--- src/rtl/pulse_width_encoder.sv ---
// pulse_width_encoder: turns one binary value per gamma cycle into a pulse-width temporal code.
// Define PULSE_CLIP_EN to truncate late pulses at the window end instead of saturating the onset.
module pulse_width_encoder #(
   parameter int GAMMA_CYCLE_WIDTH = 16,
   parameter int PULSE_WIDTH = 8,
   parameter int VALUE_W = $clog2(GAMMA_CYCLE_WIDTH)
) (
   input  logic               aclk,
   input  logic               grst,
   input  logic               in_valid,
   input  logic [VALUE_W-1:0] in_value,
   input  logic               in_null,
   output logic               in_ready,
   output logic               y,
   output logic               gstart
);
   localparam logic [VALUE_W-1:0] LAST = VALUE_W'(GAMMA_CYCLE_WIDTH - 1);
   logic [VALUE_W-1:0] phase_q, phase_d, pend_val_q, pend_val_d, act_val_q, act_val_d, load_val;
   logic pend_full_q, pend_full_d, pend_null_q, pend_null_d, act_on_q, act_on_d, y_q, y_d;
   logic wrap, xfer;
`ifdef PULSE_CLIP_EN
   assign load_val = pend_val_q;
`else
   localparam int SAT = GAMMA_CYCLE_WIDTH - PULSE_WIDTH;
   assign load_val = int'(pend_val_q) > SAT ? VALUE_W'(SAT) : pend_val_q;
`endif
   always_comb begin
      wrap        = phase_q == LAST;
      in_ready    = !grst || !pend_full_q || wrap;
      gstart      = !grst || phase_q == '0;
      xfer        = in_valid && in_ready;
      phase_d     = wrap ? '0 : phase_q + 1'b1;
      pend_full_d = xfer || (pend_full_q && !wrap);
      pend_val_d  = xfer ? in_value : pend_val_q;
      pend_null_d = xfer ? (in_null || int'(in_value) >= GAMMA_CYCLE_WIDTH) : pend_null_q;
      act_on_d    = wrap ? (pend_full_q && !pend_null_q) : act_on_q;
      act_val_d   = wrap ? load_val : act_val_q;
      // computed from next-state so y lines up with the phase register
      y_d         = act_on_d && phase_d >= act_val_d && int'(phase_d) < int'(act_val_d) + PULSE_WIDTH;
   end
   always_ff @(posedge aclk) begin
      if (!grst) begin
         phase_q     <= '0;
         pend_full_q <= 1'b0;
         pend_val_q  <= '0;
         pend_null_q <= 1'b0;
         act_on_q    <= 1'b0;
         act_val_q   <= '0;
         y_q         <= 1'b0;
      end else begin
         phase_q     <= phase_d;
         pend_full_q <= pend_full_d;
         pend_val_q  <= pend_val_d;
         pend_null_q <= pend_null_d;
         act_on_q    <= act_on_d;
         act_val_q   <= act_val_d;
         y_q         <= y_d;
      end
   end
   assign y = y_q;
endmodule

--- config.mk ---
export PLATFORM = asap7
export DESIGN_NAME = pulse_width_encoder
export DESIGN_NICKNAME = d
export VERILOG_FILES = /design/src/rtl/pulse_width_encoder.sv
export SDC_FILE = /design/constraint.sdc
export NUM_CORES = 1
export LEC_CHECK = 0
export BUFFER_PORTS_ARGS = -buffer_cell BUFx3_ASAP7_75t_R
export CAP_MARGIN = 20
export CORE_MARGIN = 1
export CORE_UTILIZATION = 55
export CORNER = BC
export DETAILED_ROUTE_END_ITERATION = 10
export PLACE_DENSITY = 0.77
export SYNTH_ARGS = -nofsm -noshare
export SYNTH_HDL_FRONTEND = slang
export SYNTH_SLANG_ARGS = --single-unit
--- constraint.sdc ---
# times in ps, capacitances in fF
create_clock -name aclk -period 230 [get_ports aclk]
set_input_delay 34.5 -clock aclk [delete_from_list [all_inputs] [get_ports aclk]]
set_output_delay 34.5 -clock aclk [all_outputs]
set_load 2 [all_outputs]
==> impl_metrics.toml, run 1 <==
[outcome]
status = "complete, no violations"

[clocking]
htreeDepth = 1
cts_setup_buffers = 0
cts_tree = "built"
cts.clk_slew.worst_paths_ps = 21
cts_sinks = 16
root_buffer = "BUFx2"
cts.path.max_buffers = 2
clk_latency_ps = 32
numCtsBuffers = 3
ctsHoldBuffers = 0
cts_resized = 0

[timing]
finalWorstPathRequiredPeriod_ps = 221
clock.fmax_mhz = 4530
drv_slew = 0
finalSetupViolations = 0
setup_ws_ps = 9.15
finalCritPeriodShare_pct = 96.0
rsz0062_at_grt = "false"
hold_slack_ps = 16.1
setup-tns-final_ps = 0
relSlewSlack_pct = 81.7
hold_viol = 0
finClkSkew_ps = 2.02
worst_slew_pin_slew_ps = 58.7

[floorplanning]
dieArea_sq_um = 41.2
start_util_pct = 56.9
ios = 11
die_h_microns = 6.42
core-area_sq_um = 18.9
rows = 16
die_width_microns = 6.42

[routing]
routed_wl_microns = 158
wl_per_cell_microns = 1.26
first_pass_iters = 3
vias = 688
drt-m2-wl_microns = 65
m4_length_microns = 10
drc = 0
drt_iter0_drc = 16
ant_nets = 0
m3_length_microns = 74
viasPerCell = 5.50

[placed_design]
post-place-ws_ps = 25.5
dp_hpwl_microns = 126
port_buffers = 10
gp_congestion = 0.466

[critical_path]
r2r_start = "phase_q[1]"
reg2regPathDepth = 6
start_kind = "flip-flop"
crit_family = "simple AND/OR/NAND/NOR gates"
crit_buf_inv = 2
cp.required_ps = 196
regToRegSetupSlack_ps = 30
crit_chain = "BUFx3 -> OR3x1 -> NOR2x1 -> OR3x2 -> BUFx3"
cp-startpoint = "phase_q[0]"
cp-end-kind = "primary output"
r2r-end = "y"
crit_top_cell = "BUFx3"
critPathMaxFanout = 7
cp_slowest_cell = "DFFHQNx1"
max_stage_delay_ps = 42
crit_arrival_ps = 186
critPathKind = "flip-flop to primary output"

[finish]
fill_cells = 109
final_nets = 102
regArea_sq_um = 4.67
drive_gt1_share_pct = 43.0
fin_util_pct = 68.2
diodes = 0
multi_input_area_sq_um = 5.25
syn_to_final_growth_pct = 20.0

[worst_hold_path]
min_to = "pend_full_q"
hp-start = "in_valid"
worstHoldPathType = "input port to flip-flop"
hold_depth = 2

[synth]
synth_seq_area_share_pct = 43.4
yosysWarnings = 1
async_reset_ff_share_pct = 0
synth_fp_nets = 86
synthCells = 78
ys_types = 26
netlist_area_sq_um = 10.7
synth_top_cells_by_area = "DFFHQNx1 43%, OA211x2 6.5%, AO21x1 5.7%"
syn_area_per_cell_sq_um = 0.138
synth_common_cells = "16 x DFFHQNx1, 9 x INVx1, 7 x AO21x1"
synth_top_area_cell = "DFFHQNx1"
synth.ff_latch_count = 16
synthMostInstantiatedCell = "DFFHQNx1"
yosysTopAreaCellShare_pct = 43.4
ys.flop_type = "DFFHQNx1"

[pwr]
powerDensity_mw_per_mm2 = 16200
leakagePower_uw = 0.00821
ir_worst_vdd_uv = 5490
total_power_uw = 208

[global_route]
grt_max_degree = 13
globalRoute.totalOverflow = 0
grt_use_total_pct = 5.02
grt_first_pass_wirelength_microns = 261
grt_pass1_vias = 682

[run]
max_cap_viol_count = 0
metal layers:
metal	vias to the layer above	share of wire, %	GRT usage, %
M1	292	-	-
M2	356	41	10.6
M6	0	0	0
M7	-	0	0
M3	31	47	9.65
M5	0	3.8	2.48
M4	9	6.3	1.92
worst max path at each step:
stage                    end  slack (ps)  cells after the start
detailed placement         y          26                      6
global route        in_ready           2                      5
global placement           y          28                      6
CTS                 in_ready           5                      5
finish              in_ready           9                      5
floorplan                  y          29                      7
sequential cells by signal, summed over array words and instances, names as in the netlist:
signal	count
pend_val_q	4
act_on_q	1
act_val_q	4
pend_full_q	1
pend_null_q	1
y	1
phase_q	4
worst reg2reg max path, stage by stage, from the launching register on:
cell and delay [ps]:
DFFHQNx1 41, OR4x1 51, AND2x4 25, OA33x2 28, AO22x2 21, XNOR2x1 9
AND3x2 20
power by group:
group	switching, uW	internal, uW	total, uW
clock	34.4	28.1	62.5
combinational	14.7	18.3	33.0
sequential	2.70	110	113
total	51.8	157	208
per-stage QoR:
stage	area [sq um]	instances
after floorplan	10.7	78
after CTS	12.9	125
after detailed placement	12.5	121
final	12.9	125
after global routing	12.9	125
after global placement	12.5	121
area by class of cell:
| type | count | area share (%) |
|---|---|---|
| inverter | 9 | 3.05 |
| clock buffer | 4 | 2.60 |
| sequential | 16 | 36.2 |
| tap | 32 | 7.24 |
| timing repair buffer | 15 | 10.2 |
| multi-input combinational | 49 | 40.7 |
cell usage in the layout, fill, tap and decap left out, drive strengths merged:
cell type	count
DFFHQN	16
INV	9
OR2	1
NOR3	2
OA33	1
OA21	1
NOR2	2
OA211	6
OAI21	1
AND2	6
XOR2	2
AND3	3
AND4	1
XNOR2	1
BUF	19
AOI21	4
OR4	1
OR3	4
NAND2	5
AO22	1
AO21	7
logic make-up (layout without fill, tap and decap cells):
logic type / count (synthesis) / after routing / synth area share [%]
and+or+nand+nor: 25 / 25 / 22.8
AOI/OAI and AO/OA: 21 / 21 / 21.3
xor gates and xnor gates: 3 / 3 / 4.61
buffers and inverters: 13 / 28 / 7.87
DFF: 16 / 16 / 43.4
Power figures use the tool's default switching activity.
==> run 2, diff against run 1 <==
CORE_UTILIZATION = 50   (was 55)
PLACE_DENSITY = 0.74   (was 0.77)
clock period = 180 ps   (was 230 ps; I/O delays follow)
==> run 2 against run 1 <==
Largest power group unchanged. Cell count grew 12%. Sequential power grew 28%. Critical path type is now flip-flop to flip-flop. Count of clock-buffer cells in the layout is the same. Die area grew 6.8%. Via count grew 12%. First-iteration DRC count is the same. Wire length grew 20%. The run now ends with negative setup slack unresolved.
==> impl_metrics.toml, run 2 (synthesized netlist as in run 1, its figures left out) <==
[outcome]
status = "complete, but fails checks"
violations = "negative setup slack"

[critical_path]
crit_family = "simple AND/OR/NAND/NOR gates"
critPathMaxFanout = 6
start_kind = "flip-flop"
max_stage_delay_ps = 41
cp-startpoint = "phase_q[0]"
cp_slowest_cell = "DFFHQNx1"
crit_buf_inv = 2
cp-end-kind = "flip-flop"
critPathKind = "flip-flop to flip-flop"
crit_chain = "BUFx3 -> OR4x1 -> BUFx6f -> AND2x4 -> OA33x2 -> AO22x2 -> XNOR2x1 -> AND3x2"
cp.required_ps = 206
crit_arrival_ps = 223
r2r_start = "phase_q[0]"

[timing]
setup_ws_ps = -17.1
rsz0062_at_grt = "true"
drv_slew = 0
finalCritPeriodShare_pct = 110
clock.fmax_mhz = 5070
finalSetupViolations = 3
relSlewSlack_pct = 91.0
finalWorstPathRequiredPeriod_ps = 197
finClkSkew_ps = 2.14
worst_slew_pin_slew_ps = 28.9
hold_viol = 0

[clocking]
cts.clk_slew.worst_paths_ps = 21
htreeDepth = 1
root_buffer = "BUFx2"
cts_sinks = 16
cts.path.max_buffers = 2
numCtsBuffers = 3
ctsHoldBuffers = 0
cts_tree = "built"
clk_latency_ps = 32

[routing]
vias = 768
drt_iter0_drc = 16
drc = 0
wl_per_cell_microns = 1.36
routed_wl_microns = 190
viasPerCell = 5.49
ant_nets = 0
first_pass_iters = 2

[placed_design]
port_buffers = 10
post-place-ws_ps = -21.2
placed_cell_area_sq_um = 13.4
dp_hpwl_microns = 141
gp_congestion = 0.468

[pwr]
powerDensity_mw_per_mm2 = 18900
leakagePower_uw = 0.0107
total_power_uw = 274
ir_worst_vdd_uv = 6060

[global_route]
grt_use_total_pct = 6.03
grt_first_pass_wirelength_microns = 326
grt_max_degree = 13
grt_pass1_vias = 804
globalRoute.totalOverflow = 0

[floorplanning]
rows = 16
start_util_pct = 54.2
ios = 11
die_h_microns = 6.64
core-area_sq_um = 19.8
die_width_microns = 6.64
dieArea_sq_um = 44.0

[finish]
final_nets = 117
mostFrequentLayoutCell = "BUFx3"
diodes = 0
syn_to_final_growth_pct = 35.1
drive_gt1_share_pct = 54.6
fill_cells = 108
top_regs = "act_val_q x4, pend_val_q x4, phase_q x4"
finalInstanceArea_sq_um = 14.5
multi_input_area_sq_um = 5.38
regArea_sq_um = 4.68
final_cell_mix = "27 x BUFx3, 15 x DFFHQNx1, 9 x INVx1, 7 x AO21x1, 6 x OA211x2"

[worst_hold_path]
worstHoldPathType = "input port to flip-flop"
hp-start = "in_valid"

[run]
max_cap_viol_count = 0
-- run 2: cell count changes in the layout (fill, tap and decap cells not counted) --
| cell | change |
|---|---|
| BUFx3 | +12 |
| NAND2x1 | -2 |
| NAND2x2 | +2 |
| DFFHQNx1 | -1 |
| BUFx6f | +3 |
| OR3x2 | +1 |
| OR3x1 | -1 |
| DFFHQNx2 | +1 |
-- run 2: routing by layer --
layer / vias to the layer above / track usage [%] / routed length [microns]
M7: - / 0 / 0
M6: 0 / 0 / 0
M5: 0 / 2.01 / 3
M4: 7 / 2.25 / 18
M3: 41 / 12.6 / 97
M2: 398 / 12.5 / 70
M1: 322 / - / -
-- run 2: timing repair --
action,in CTS,in global routing
resized for setup,4,3
endpoints found under the hold margin,0,0
pin swaps,4,2
setup buffers,5,2
setup endpoints to repair,7,7
-- run 2: layout make-up --
type | instances | share of cell area (%)
clock buffer | 4 | 2.31
inverter | 9 | 2.71
multi-input combinational | 49 | 37.0
sequential | 16 | 32.2
tap | 32 | 6.43
timing repair buffer | 30 | 19.3
-- run 2: final timing paths --
| kind | endpoint | slack (ps) | depth (start not counted) |
|---|---|---|---|
| setup reg to reg | y | -17 | 8 |
| hold / removal | pend_full_q | 10 | 2 |
| setup / recovery | y | -17 | 8 |
| hold reg to reg | act_on_q | 47 | 2 |
-- run 2: per-stage QoR --
stage	util [%]	instances	hold WS, ps	setup TNS, ps
global placement	67.5	129	43.1	-31.2
floorplan	-	78	30.0	-21.0
global route	73.2	140	8.10	-42.5
finish	73.2	140	9.80	-31.6
detailed placement	67.5	129	45.1	-49.9
CTS	71.9	138	9.82	-26.1
-- run 2: power breakdown --
group          leakage, uW  total, uW  internal, uW  switching [uW]
Clock             0.000217       80.1          35.9            44.2
Sequential         0.00264        145           141            3.71
Combinational      0.00782       49.1          28.5            20.6
Total               0.0107        274           206            68.4
==> run 3, diff against run 2 <==
BUFFER_PORTS_ARGS = -buffer_cell BUFx2_ASAP7_75t_R   (was -buffer_cell BUFx3_ASAP7_75t_R)
CAP_MARGIN = unset   (was 20)
==> run 3 against run 2 <==
The flow still finishes with violations (negative setup slack). Sequential share of layout area is 0.29 points higher. Worst setup slack improved by 3.3 ps. Critical path depth decreased by 3. Via count decreased by 4.3%. Die area unchanged. Register-to-register slack improved by 4 ps. Cell count unchanged. First-iteration DRC count fell by 6.3%. Combinational power is 3% lower. Global-route usage down 0.46 points. Sequential power about the same. Cell area is 0.90% lower. Critical path type is now flip-flop to primary output. Largest power group unchanged.
==> impl_metrics.toml, run 3 (synthesized netlist as in run 1, its figures left out) <==
[finish]
diodes = 0
fill_cells = 112
final_nets = 117
fin_util_pct = 72.6
drive_gt1_share_pct = 53.7
final_cell_count_no_fill = 140
syn_to_final_growth_pct = 33.9
top_regs = "act_val_q x4, pend_val_q x4, phase_q x4"
final_cell_mix = "18 x BUFx3, 15 x DFFHQNx1, 12 x BUFx2, 9 x INVx1, 7 x AO21x1"
mostFrequentLayoutCell = "BUFx3"

[timing]
setup-tns-final_ps = -28.2
hold_viol = 0
hold_slack_ps = 12.1
finalWorstPathRequiredPeriod_ps = 194
clock.fmax_mhz = 5160
worst_slew_pin_slew_ps = 29.1
setup_ws_ps = -13.9
drv_slew = 0
finalCritPeriodShare_pct = 108
rsz0062_at_grt = "true"
finClkSkew_ps = 2.61
relSlewSlack_pct = 90.9
finalSetupViolations = 3

[floorplanning]
rows = 16
ios = 11
core-area_sq_um = 19.8
die_h_microns = 6.64
die_width_microns = 6.64
dieArea_sq_um = 44.0
start_util_pct = 54.2

[placed_design]
gp_congestion = 0.474
dp_hpwl_microns = 137
place_inst = 133
port_buffers = 10

[clocking]
cts.path.max_buffers = 2
clk_latency_ps = 33
numCtsBuffers = 3
root_buffer = "BUFx2"
htreeDepth = 1
cts_sinks = 16
cts_tree = "built"
cts.clk_slew.worst_paths_ps = 21

[global_route]
grt_pass1_vias = 773
grt_first_pass_wirelength_microns = 307
globalRoute.totalOverflow = 0
grt_use_total_pct = 5.57
grt_max_degree = 12

[critical_path]
max_stage_delay_ps = 45
cp_slowest_cell = "DFFHQNx1"
start_kind = "flip-flop"
cp.required_ps = 153
cp.depth = 5
cp-end-kind = "primary output"
crit_chain = "BUFx3 -> OR3x2 -> NOR2x1 -> OR3x2 -> BUFx3"
reg2regPathDepth = 7
critPathKind = "flip-flop to primary output"
crit_buf_inv = 2
crit_family = "simple AND/OR/NAND/NOR gates"
crit_arrival_ps = 167
critPathMaxFanout = 4

[routing]
first_pass_iters = 2
routed_wl_microns = 175
m3_length_microns = 84
top_layer_used = "M5"
wl_per_cell_microns = 1.25
drc = 0
viasPerCell = 5.25
ant_nets = 0
drt_iter0_drc = 15
vias = 735
m4_length_microns = 14
drt-m2-wl_microns = 72

[outcome]
status = "complete, but fails checks"
violations = "negative setup slack"

[pwr]
powerDensity_mw_per_mm2 = 18900
leakagePower_uw = 0.0104
ir_worst_vdd_uv = 6970

[run]
max_cap_viol_count = 0

[worst_hold_path]
worstHoldPathType = "input port to flip-flop"
hold_depth = 2
run 3: layer usage:
layer	vias to the layer above	track usage, %
M7	-	0
M6	0	0
M5	0	1.00
M4	9	3.73
M3	26	11.6
M2	377	10.9
M1	323	-
run 3: timing repair:
action,4_1_cts,5_1_grt
pin swaps,5,5
endpoints found under the hold margin,0,0
gates resized for setup,2,6
hold buffers,0,0
setup buffers,2,0
gates cloned,1,0
setup endpoints to repair,4,5
run 3: worst paths after layout:
check	from	end	slack, ps
worst max-delay path	phase_q[0]	in_ready	-14
worst min-delay path	in_valid	pend_full_q	12
worst max register to register	phase_q[1]	y	-13
worst min register to register	phase_q[0]	phase_q[0]	47
run 3: per-stage QoR:
step,instance area [sq um],setup WS (ps),power (uW)
2_1_floorplan,10.8,-20.9,181
3_3_place_gp,13.6,-15.7,193
3_5_place_dp,13.6,-16.3,194
4_1_cts,14.2,-12.2,272
5_1_grt,14.4,-17.8,278
6_report,14.4,-13.9,272
run 3: layout make-up:
cell class                 count  area, sq um  share of cell area, %
sequential                    16         4.68                   32.5
tap                           32        0.933                   6.48
timing repair buffer          30         2.67                   18.5
multi-input combinational     49         5.38                   37.4
inverter                       9        0.394                   2.74
clock buffer                   4        0.335                   2.33
run 3: power by group:
part           internal, uW  switching (uW)  total (uW)  leakage, uW
sequential              141            3.93         145      0.00264
combinational          27.6            20.1        47.7      0.00758
clock                  35.9            43.1        79.0     0.000217
